**config.mk**
```make
export PLATFORM = asap7
export DESIGN_NAME = cpu_cond_unit
export DESIGN_NICKNAME = d
export VERILOG_FILES = /design/src/rtl/cpu_pkg.sv /design/src/rtl/cpu_cond_check.sv /design/src/rtl/cpu_cond_unit.sv
export SDC_FILE = /design/constraint.sdc
export NUM_CORES = 1
export LEC_CHECK = 0
export ABC_CLOCK_PERIOD_IN_PS = 470
export BUFFER_PORTS_ARGS = -buffer_cell BUFx2_ASAP7_75t_R
export CORE_MARGIN = 1.5
export CORE_UTILIZATION = 45
export CORNER = TC
export CTS_BUF_LIST = BUFx8_ASAP7_75t_R
export DETAILED_ROUTE_END_ITERATION = 8
export PLACE_DENSITY = 0.7
export SETUP_SLACK_MARGIN = 20.0
export SLEW_MARGIN = 20
export SYNTH_ARGS = -nofsm -noshare
export SYNTH_HDL_FRONTEND = slang
export SYNTH_HIERARCHICAL = 1
export SYNTH_MINIMUM_KEEP_SIZE = 0
export SYNTH_SLANG_ARGS = --single-unit
export TNS_END_PERCENT = 1
```
**constraint.sdc**
```tcl
# times in ps, capacitances in fF
create_clock -name clk_in -period 470 [get_ports clk_in]
set_input_delay 23.5 -clock clk_in [delete_from_list [all_inputs] [get_ports clk_in]]
set_output_delay 23.5 -clock clk_in [all_outputs]
set_load 10 [all_outputs]
```
**src/rtl/cpu_pkg.sv**
```systemverilog
// Shared CPU definitions: condition codes, NZCV flag bit positions and
// flag-write select bits used by the condition/writeback stage.
package cpu_pkg;

    typedef enum logic [3:0] {
        COND_EQ = 4'h0,
        COND_NE = 4'h1,
        COND_CS = 4'h2,
        COND_CC = 4'h3,
        COND_MI = 4'h4,
        COND_PL = 4'h5,
        COND_VS = 4'h6,
        COND_VC = 4'h7,
        COND_HI = 4'h8,
        COND_LS = 4'h9,
        COND_GE = 4'hA,
        COND_LT = 4'hB,
        COND_GT = 4'hC,
        COND_LE = 4'hD,
        COND_AL = 4'hE,
        COND_NV = 4'hF
    } cond_e;

    // Bit positions match the ALU NZCV output bus.
    localparam int FLAG_N = 0;
    localparam int FLAG_Z = 1;
    localparam int FLAG_C = 2;
    localparam int FLAG_V = 3;

    localparam int FW_CV = 0;
    localparam int FW_NZ = 1;

endpackage

```
**src/rtl/cpu_cond_check.sv**
```systemverilog
// Combinational evaluation of an instruction condition field against the
// stored NZCV flags.
module cpu_cond_check
    import cpu_pkg::*;
(
    input  logic [3:0] cond,
    input  logic [3:0] flags,
    output logic       cond_ex
);

    logic n;
    logic z;
    logic c;
    logic v;

    assign n = flags[FLAG_N];
    assign z = flags[FLAG_Z];
    assign c = flags[FLAG_C];
    assign v = flags[FLAG_V];

    always_comb begin
        cond_ex = 1'b0;
        case (cond)
            COND_EQ: cond_ex = z;
            COND_NE: cond_ex = !z;
            COND_CS: cond_ex = c;
            COND_CC: cond_ex = !c;
            COND_MI: cond_ex = n;
            COND_PL: cond_ex = !n;
            COND_VS: cond_ex = v;
            COND_VC: cond_ex = !v;
            COND_HI: cond_ex = c && !z;
            COND_LS: cond_ex = !c || z;
            COND_GE: cond_ex = (n == v);
            COND_LT: cond_ex = (n != v);
            COND_GT: cond_ex = !z && (n == v);
            COND_LE: cond_ex = z || (n != v);
            COND_AL: cond_ex = 1'b1;
            // The reserved encoding never executes.
            default: cond_ex = 1'b0;
        endcase
    end

endmodule

```
**src/rtl/cpu_cond_unit.sv**
```systemverilog
// Execute-to-writeback stage: NZCV flags register, condition gating of
// write enables, pipeline register and saturating condition-fail counter.
module cpu_cond_unit #(
    parameter int DATA_W = 32,
    parameter int RD_W   = 4,
    parameter int CNT_W  = 16
) (
    input  logic              clk_in,
    input  logic              rst_n_in,
    input  logic              valid_in,
    input  logic              stall_in,
    input  logic              flush_in,
    input  logic [3:0]        cond_in,
    input  logic [1:0]        flag_w_in,
    input  logic [3:0]        alu_flags_in,
    input  logic [DATA_W-1:0] result_in,
    input  logic [RD_W-1:0]   rd_in,
    input  logic              reg_write_in,
    input  logic              mem_write_in,
    input  logic              pc_write_in,
    output logic              carry_out,
    output logic [3:0]        flags_out,
    output logic              valid_out,
    output logic [DATA_W-1:0] result_out,
    output logic [RD_W-1:0]   rd_out,
    output logic              reg_write_out,
    output logic              mem_write_out,
    output logic              pc_write_out,
    output logic [CNT_W-1:0]  cond_fail_cnt_out
);

    import cpu_pkg::*;

    logic [3:0]       flags;
    logic [CNT_W-1:0] fail_cnt;
    logic             cond_ex;
    logic             adv;
    logic             fire;
    logic             cond_fail;

    cpu_cond_check u_cond_check (
        .cond    (cond_in),
        .flags   (flags),
        .cond_ex (cond_ex)
    );

    assign adv       = !stall_in && !flush_in;
    assign fire      = valid_in && adv && cond_ex;
    assign cond_fail = valid_in && adv && !cond_ex;

    assign flags_out         = flags;
    assign carry_out         = flags[FLAG_C];
    assign cond_fail_cnt_out = fail_cnt;

    // No forwarding: a flag write is seen by the following instruction.
    always_ff @(posedge clk_in or negedge rst_n_in) begin
        if (!rst_n_in) begin
            flags <= 4'b0000;
        end else if (fire) begin
            if (flag_w_in[FW_NZ]) begin
                flags[FLAG_N] <= alu_flags_in[FLAG_N];
                flags[FLAG_Z] <= alu_flags_in[FLAG_Z];
            end
            if (flag_w_in[FW_CV]) begin
                flags[FLAG_C] <= alu_flags_in[FLAG_C];
                flags[FLAG_V] <= alu_flags_in[FLAG_V];
            end
        end
    end

    always_ff @(posedge clk_in or negedge rst_n_in) begin
        if (!rst_n_in) begin
            valid_out     <= 1'b0;
            result_out    <= '0;
            rd_out        <= '0;
            reg_write_out <= 1'b0;
            mem_write_out <= 1'b0;
            pc_write_out  <= 1'b0;
        end else if (flush_in) begin
            valid_out     <= 1'b0;
            reg_write_out <= 1'b0;
            mem_write_out <= 1'b0;
            pc_write_out  <= 1'b0;
        end else if (!stall_in) begin
            valid_out     <= valid_in;
            result_out    <= result_in;
            rd_out        <= rd_in;
            reg_write_out <= valid_in && cond_ex && reg_write_in;
            mem_write_out <= valid_in && cond_ex && mem_write_in;
            pc_write_out  <= valid_in && cond_ex && pc_write_in;
        end
    end

    // Saturates rather than wraps so a long run of failures stays visible.
    always_ff @(posedge clk_in or negedge rst_n_in) begin
        if (!rst_n_in) begin
            fail_cnt <= '0;
        end else if (cond_fail && (fail_cnt != {CNT_W{1'b1}})) begin
            fail_cnt <= fail_cnt + 1'b1;
        end
    end

endmodule
```
Word level (Yosys, flattened, before mapping)
Index checks and enable logic that the tools add are counted.
{"block": "classes", "n_eq_ne": 18, "n_addsub": 1, "n_mux": 9, "bitwise": 2, "reduce_logical": 24}
{"op": "$eq A4 B4 Y1 const B", "count": 7}
{"op": "$add A16 B1 Y16 const B", "count": 1}
{"op": "$eq A4 B3 Y1 const B", "count": 4}
{"op": "$ne A16 B16 Y1 const B", "count": 1}
{"op": "$pmux W1 S15", "count": 1}
{"op": "$logic_and A1 B1 Y1", "count": 11}
{"op": "$eq A4 B2 Y1 const B", "count": 2}
{"op": "$mux W1", "count": 8}
{"op": "$logic_not A1 Y1", "count": 7}
{"op": "$reduce_and A2 Y1", "count": 3}
{"op": "$eq A4 B1 Y1 const B", "count": 1}
{"op": "$logic_not A4 Y1", "count": 1}
{"op": "$logic_or A1 B1 Y1", "count": 2}
{"op": "$ne A2 B1 Y1 const B", "count": 1}
{"op": "$not A1 Y1", "count": 2}
{"op": "$eq A1 B1 Y1", "count": 1}
{"op": "$ne A1 B1 Y1", "count": 1}
{"block": "totals", "ff_bits": 60, "out_inout_bits": 61, "input_bits": 54, "word_cells": 63}

Depth between registers and ports, before layout
Gate-level depths: netlist of run 1.
{"block": "depth", "depth_word": 7, "ltp_mapped": 9, "ltp_nobuf": 9}

Hierarchy
The synthesis of run 1 kept the hierarchy.
{"module": "cpu_cond_unit", "seq_area_each_um2": 22.745, "area_per_inst_um2": 40.547, "instances": 1, "cells_per_inst": 277}
{"module": "cpu_cond_check", "seq_area_each_um2": 0.000, "area_per_inst_um2": 2.960, "instances": 1, "cells_per_inst": 29}

Worst setup path before layout of run 1
Ideal clock, no wire load.
{"block": "synth_path", "kind": "register to register", "start": "register flags[0], in the netlist flags_out[0]", "end": "register fail_cnt[6], in the netlist cond_fail_cnt_out[6]", "n_path_buf": 1, "path_slack_ps": 63.8, "stages_incl_launch_ff": 10, "period_less_slack_ps": 406.2, "t_required_ps": 443.9, "setup_time_ps": 26.1, "t_arrival_ps": 380.2, "path_cell_list": "DFFASRHQNx1 > INVx1 > XOR2x2 > OR4x1 > AO221x2 > AND4x2 > OR4x1 > BUFx6f > OR3x2 > XNOR2x1"}
{"block": "synth_between", "elab_chain_cells": 6, "elab_cells_between_ends": 9, "cone_classes": "eq/ne: 2; mux: 1; reduce/logical: 6"}
{"element": "start: declaration", "line_no": "cpu_cond_unit.sv:34", "rtl": "logic [3:0] flags;"}
{"element": "start signal: indexed assignment", "line_no": "cpu_cond_unit.sv:61", "rtl": "flags[FLAG_N] <= alu_flags_in[FLAG_N];"}
{"element": "start signal: indexed assignment", "line_no": "cpu_cond_unit.sv:62", "rtl": "flags[FLAG_Z] <= alu_flags_in[FLAG_Z];"}
{"element": "start signal: indexed assignment", "line_no": "cpu_cond_unit.sv:65", "rtl": "flags[FLAG_C] <= alu_flags_in[FLAG_C];"}
{"element": "$ne A1 B1 Y1 or $eq A1 B1 Y1 (tied branches)"}
{"element": "$logic_or A1 B1 Y1 or $logic_and A1 B1 Y1 (tied branches)", "line_no": "cpu_cond_check.sv:37, cpu_cond_check.sv:36"}
{"element": "$pmux W1 S15 (*)", "line_no": "cpu_cond_check.sv:23", "rtl": "case (cond)"}
{"element": "via cond_ex", "line_no": "cpu_cond_unit.sv:36", "rtl": "logic cond_ex;"}
{"element": "$logic_not A1 Y1 (*)", "line_no": "cpu_cond_unit.sv:49", "rtl": "assign cond_fail = valid_in && adv && !cond_ex;"}
{"element": "$logic_and A1 B1 Y1 (*)", "line_no": "cpu_cond_unit.sv:49"}
{"element": "$logic_and A1 B1 Y1 (*)", "line_no": "cpu_cond_unit.sv:98", "rtl": "end else if (cond_fail && (fail_cnt != {CNT_W{1'b1}})) begin"}
{"element": "end signal: assignment", "line_no": "cpu_cond_unit.sv:99", "rtl": "fail_cnt <= fail_cnt + 1'b1;"}
{"element": "end: declaration", "line_no": "cpu_cond_unit.sv:35", "rtl": "logic [CNT_W-1:0] fail_cnt;"}
The timed path passes the listed nets; every way through them passes the cells marked *.
A chain may end at the register's enable or synchronous reset.

Worst setup path in the final report of run 1
{"block": "layout_path", "start": "register flags[3], in the netlist flags_out[3]", "end": "register fail_cnt[14], in the netlist cond_fail_cnt_out[14]"}
Same word-level chain as after synthesis.

==> reports/qor.csv, run 1 <==
metric,value,unit
status,completed,
n_fill_cell,515,
rsz0062_at_grt,false,
dp_hpwl,802,um
synthCells,306,
async_flop_share,100,%
p_int,299,uW
drt_iter0_drc,59,
via_per_inst,5.99,
synth_top_area_share,52.3,%
dr_wl_m3,451,um
wl_m4,107,um
crit_arrival,424,ps
route.detailed.drc,0,
num_rows,35,
critPathMaxFanout,10,
p_leak,0.0416,uW
switchingPower,217,uW
cts_buffers,9,
grt_use_total,7.40,%
seq_area,22.7,um2
dieHeight,12.8,um
clkPwrFrac,27.1,%
detail-route-antenna-nets,0,
start_util,47.1,%
yosysUniqueCellTypes,36,
ir_drop,0.00213,V
worstMarginPinSlew,102,ps
finalSetupViolations,0,
tns,0,ps
worstSetupPathType,reg2reg,
use_m4,2.85,%
coreArea,92.4,um2
p_comb_share,41.1,%
grt_pass1_wl,1.58,mm
cts-htree-levels,3,
min_path_type,in2reg,
clock_path_buffers,2,
synth_top_area_cell,DFFASRHQNx1,
diodes,0,
hold_violations,0,
grt-ovfl-total,0,
finalCritPeriodShare,82.9,%
netlist_area,43.5,um2
drive_above_1_share,41.6,%
p_sw_share,42.1,%
vias,3401,
grt_use_m2,17.0,%
wl_m2,378,um
root_buffer,BUFx8,
ys_warn_count,33,
clock-sinks,60,
end_kind,flop,
pin_count,115,
slew_headroom,68.1,%
routed_wl,1.00,mm
fp.dieArea,165,um2
busiest_layer,M2,
worstPathRequired,504,ps
finalClockSkew,3.37,ps
port_buffers,114,
area_delta_synth_final,36.3,%
power-per-cell-area,8720,nW/um2
cts_tree,built,
synth_seq_cells,60,
multi_input_area,16.8,um2
clock_latency,52,ps
min_period,390,ps
finalWorstSetupSlack,80.4,ps
syn_area_per_cell,0.142,um2
fin_nets,547,
seq_power_share,31.9,%
die_w,12.8,um
synth_flop_cell,DFFASRHQNx1,
synth_area_leaders,"DFFASRHQNx1 52%, AO21x1 8.6%, AND2x2 8.4%, INVx1 6.9%, XNOR2x2 2.2%",
firstDrtPassIters,3,
clock.fmax,2570,MHz
startpoint_type,flop,
max_cap_violations,0,
gp_congestion,0.539,
use_m3,13.7,%
path_clk_slew,15,ps
post-place-ws,81.0,ps
first_global_vias,3123,
cts_resized,0,
grt_start_max_net_pins,39,
slew_viol_final,0,
wire_per_inst,1.76,um
ys_seq_area_share,52.3,%
==> cell type report <==
cell class | count | share of cell area (%)
well taps | 70 | 3.44
inverters | 69 | 5.09
clock inverters | 5 | 0.566
flip-flops and latches | 60 | 38.4
repair buffers | 128 | 16.5
clock buffers | 11 | 3.25
tie cells | 60 | 4.43
multi-input cells | 165 | 28.4
==> path summary, 6_finish.rpt <==
path / start / to / slack (ps) / cells after the start
min in group asynchronous: rst_n_in / result_out[23]$_DFFE_PN0P_ / 3 / 3
worst max-delay path: flags_out[3]$_DFFE_PN0P_ / cond_fail_cnt_out[14]$_DFFE_PN0P_ / 80 / 8
worst min-delay path: flush_in / valid_out$_DFFE_PN0P_ / 3 / 3
worst min register to register: cond_fail_cnt_out[15]$_DFFE_PN0P_ / cond_fail_cnt_out[15]$_DFFE_PN0P_ / 60 / 1
worst max register to register: flags_out[3]$_DFFE_PN0P_ / cond_fail_cnt_out[14]$_DFFE_PN0P_ / 80 / 8
max in group asynchronous: rst_n_in / cond_fail_cnt_out[3]$_DFFE_PN0P_ / 409 / 4
==> synthesized netlist by cell type, types with 2 or more instances <==
master and number:
AO32x1 3, NAND2x1 5, BUFx2 9, DFFASRHQNx1 60, NOR2x1 10, AND4x1 3, NOR3x1 4, AND3x1 4
XNOR2x2 6, OA211x2 2, OR5x1 4, OA21x2 4, INVx1 69, OR4x2 2, AND2x2 42, OR4x1 5
AOI211x1 2, OAI21x1 3, AOI21x1 2, AO21x1 43, XNOR2x1 2, OR3x1 8
==> power by group through the flow <==
stage	Sequential, uW	Combinational (uW)	Clock (uW)
6_report	165	212	140
5_1_grt	166	221	147
4_1_cts	165	214	141
3_5_place_dp	167	212	0
3_3_place_gp	167	209	0
2_1_floorplan	165	166	0
==> worst max-delay path, stage by stage (launching register included) <==
cell and delay [ps]:
DFFASRHQNx1 63, INVx1 26, XOR2x2 33, OR4x1 44, AO221x2 38, AND4x2 24, OR4x1 68, OR3x1 43
XNOR2x2 29
==> flip-flops by register name, indices dropped and copies added (netlist names) <==
name	flops
pc_write_out	1
flags_out	4
result_out	32
reg_write_out	1
mem_write_out	1
valid_out	1
cond_fail_cnt_out	16
rd_out	4
==> cells in the final DEF, fill, tap and decap left out, drive strengths merged, types with 2 or more instances in the layout <==
cell / n
BUF: 139
INV: 74
DFFASRHQN: 60
TIEHI: 60
AO21: 43
AND2: 42
NOR2: 10
OR3: 9
XNOR2: 8
OR4: 7
NAND2: 5
OR5: 4
NOR3: 4
OA21: 4
AND3: 4
AND4: 4
OAI21: 3
AO32: 3
AOI21: 2
OA211: 2
AOI211: 2
OR2: 2
==> cells by family after synthesis <==
| group | Yosys count | synth area share [%] |
|---|---|---|
| buffers and inverters | 80 | 8.98 |
| DFF | 60 | 52.3 |
| xor gates and xnor gates | 9 | 3.38 |
| AOI/OAI and AO/OA | 63 | 14.8 |
| other | 1 | 0.101 |
| and+or+nand+nor | 93 | 20.4 |
==> metal layers <==
layer	share of wire (%)	vias to the layer above
M1	-	1285
M2	38	1791
M3	45	252
M4	11	73
M5	6.6	0
M6	0	0
M7	0	-
==> what timing repair did <==
item	in CTS	in global routing
endpoints found under the hold margin	18	0
hold buffers	10	0
setup endpoints to repair	0	0
setup buffers	0	0
==> per-stage QoR <==
step | hold slack (ps) | utilization, % | cells | instance area, um2 | power, uW
2_1_floorplan | 2.34 | - | 365 | 46.1 | 331
3_3_place_gp | 45.0 | 60.2 | 539 | 55.6 | 376
3_5_place_dp | 30.9 | 61.0 | 542 | 56.3 | 379
4_1_cts | 3.81 | 64.2 | 568 | 59.3 | 519
5_1_grt | 3.69 | 64.2 | 568 | 59.3 | 533
6_report | 3.06 | 64.2 | 568 | 59.3 | 517
No activity file was read; power rests on OpenSTA's default activity.
==> run 2, diff against run 1 <==
ABC_CLOCK_PERIOD_IN_PS = 400   (was 470)
clock period = 400 ps   (was 470 ps; I/O delays follow)
==> reports/qor.csv, run 2 (same netlist as run 1, synthesis figures left out) <==
metric,value,unit,change
die_w,12.8,um,unchanged
p_int,353,uW,was 299 uW
clock-sinks,60,,unchanged
power-per-cell-area,10300,nW/um2,was 8720 nW/um2
clock_path_buffers,2,,unchanged
top_register,result_out,,unchanged
finalCritPeriodShare,92.9,%,was 82.9%
ir_drop,0.00311,V,was 0.00213 V
worstMarginPinSlew,115,ps,was 102 ps
port_buffers,114,,unchanged
slew_headroom,64.2,%,was 68.1%
hold-worst-slack,0.683,ps,was 3.06 ps
final_util,64.3,%,was 64.2%
cts-htree-levels,3,,unchanged
cts_tree,built,,unchanged
diodes,0,,unchanged
final_common_cell,BUFx2,,unchanged
dieHeight,12.8,um,unchanged
final_area,59.4,um2,was 59.3 um2
worstPathRequired,434,ps,was 504 ps
power,610,uW,was 517 uW
end_kind,flop,,unchanged
place_area,56.4,um2,was 56.3 um2
clkPwrFrac,26.9,%,was 27.1%
vias,3380,,was 3401
tns,0,ps,unchanged
p_leak,0.0418,uW,was 0.0416 uW
detail-route-antenna-nets,0,,unchanged
num_rows,35,,unchanged
path_clk_slew,14,ps,was 15 ps
post-cts-setup-buffers,0,,unchanged
clock_latency,52,ps,about the same
via_per_inst,5.95,,was 5.99
status,completed,,unchanged
area_delta_synth_final,36.6,%,was 36.3%
max_cap_violations,0,,unchanged
rsz0062_at_grt,false,,unchanged
critPathMaxFanout,5,,was 10
first_global_vias,3209,,was 3123
switchingPower,257,uW,was 217 uW
drive_above_1_share,42.4,%,was 41.6%
root_buffer,BUFx8,,unchanged
fp.dieArea,165,um2,unchanged
seq_power_share,32.0,%,was 31.9%
worstSetupPathType,reg2reg,,unchanged
clock.fmax,2690,MHz,was 2570 MHz
grt_pass1_wl,1.59,mm,was 1.58 mm
drt_iter0_drc,106,,was 59
wire_per_inst,1.75,um,was 1.76 um
grt_use_total,7.43,%,was 7.40%
routed_wl,994,um,was 1.00 mm
route.detailed.drc,0,,unchanged
hold_violations,0,,unchanged
pin_count,115,,unchanged
dp_hpwl,767,um,was 802 um
cts_buffers,9,,unchanged
firstDrtPassIters,3,,unchanged
largest_reg_flops,32,,unchanged
grt-ovfl-total,0,,unchanged
min_period,372,ps,was 390 ps
crit_arrival,405,ps,was 424 ps
layout_common_cells,"124 x BUFx2, 68 x INVx1, 60 x DFFASRHQNx1, 60 x TIEHIx1, 43 x AO21x1",,"was 124 x BUFx2, 71 x INVx1, 60 x DFFASRHQNx1, 60 x TIEHIx1, 43 x AO21x1"
finalSetupViolations,0,,unchanged
start_util,47.1,%,unchanged
min_path_type,in2reg,,unchanged
gp_congestion,0.525,,was 0.539
startpoint_type,flop,,unchanged
p_sw_share,42.2,%,was 42.1%
fin_nets,547,,unchanged
finalClockSkew,2.97,ps,was 3.37 ps
slew_viol_final,0,,unchanged
coreArea,92.4,um2,unchanged
p_comb_share,41.1,%,about the same
grt_start_max_net_pins,39,,unchanged
==> run 2: changes by cell type in the layout (fill, tap and decap cells not counted), moves of 2 or more <==
cell and delta:
INVx2 +2, BUFx16f +2, BUFx10 -2, INVx1 -3
==> run 2: path summary, 6_finish.rpt <==
path	slack, ps	from	depth (start not counted)	endpoint
setup / recovery	28	flags_out[3]$_DFFE_PN0P_	10	cond_fail_cnt_out[3]$_DFFE_PN0P_
hold / removal	0.7	flush_in	3	valid_out$_DFFE_PN0P_
setup reg to reg	28	flags_out[3]$_DFFE_PN0P_	10	cond_fail_cnt_out[3]$_DFFE_PN0P_
hold reg to reg	59	cond_fail_cnt_out[15]$_DFFE_PN0P_	1	cond_fail_cnt_out[15]$_DFFE_PN0P_
max in group asynchronous	365	rst_n_in	3	result_out[20]$_DFFE_PN0P_
min in group asynchronous	5	rst_n_in	3	rd_out[1]$_DFFE_PN0P_
==> run 2: layout make-up <==
type,count,area [um2]
fillers,539,33.0
well taps,70,2.04
clock inverters,5,0.321
inverters,69,3.08
tie cells,60,2.62
repair buffers,128,9.86
clock buffers,11,1.92
flip-flops and latches,60,22.7
multi-input cells,165,16.8
==> run 2: worst max-delay path: stages, from the launching register on <==
cell and delay, ps:
DFFASRHQNx1 71, INVx3 18, XOR2x2 31, OR4x1 45, AO221x2 38, AND4x2 19
BUFx3 21, INVx1 9, AND3x1 37, AND4x1 38, XNOR2x2 25
==> run 2: stage by stage <==
step           cells  worst slack (ps)
2_1_floorplan    365              22.7
3_3_place_gp     540              26.4
3_5_place_dp     542              23.0
4_1_cts          568              23.8
5_1_grt          568              20.5
6_report         568              28.4
==> run 2: what timing repair did <==
action,CTS,global route
endpoints found under the setup margin,0,7
hold buffers,10,0
hold endpoints to repair,19,0
resized for setup,0,1
==> run 2: power by group through the flow <==
stage                     registers [uW]  logic [uW]  clock network (uW)
after floorplan                      195         195                   0
after global placement               197         247                   0
after detailed placement             198         250                   0
after CTS                            195         252                 166
after global routing                 197         260                 172
final                                195         251                 164
==> run 2: metal layers <==
layer  wire length [um]  part of all wire [%]  global-route usage, %
M7                    0                     0                      0
M3                  436                    44                   13.6
M4                   95                   9.6                   2.47
M5                   66                   6.6                   3.41
M2                  396                    40                   17.3
M6                    0                     0                      0
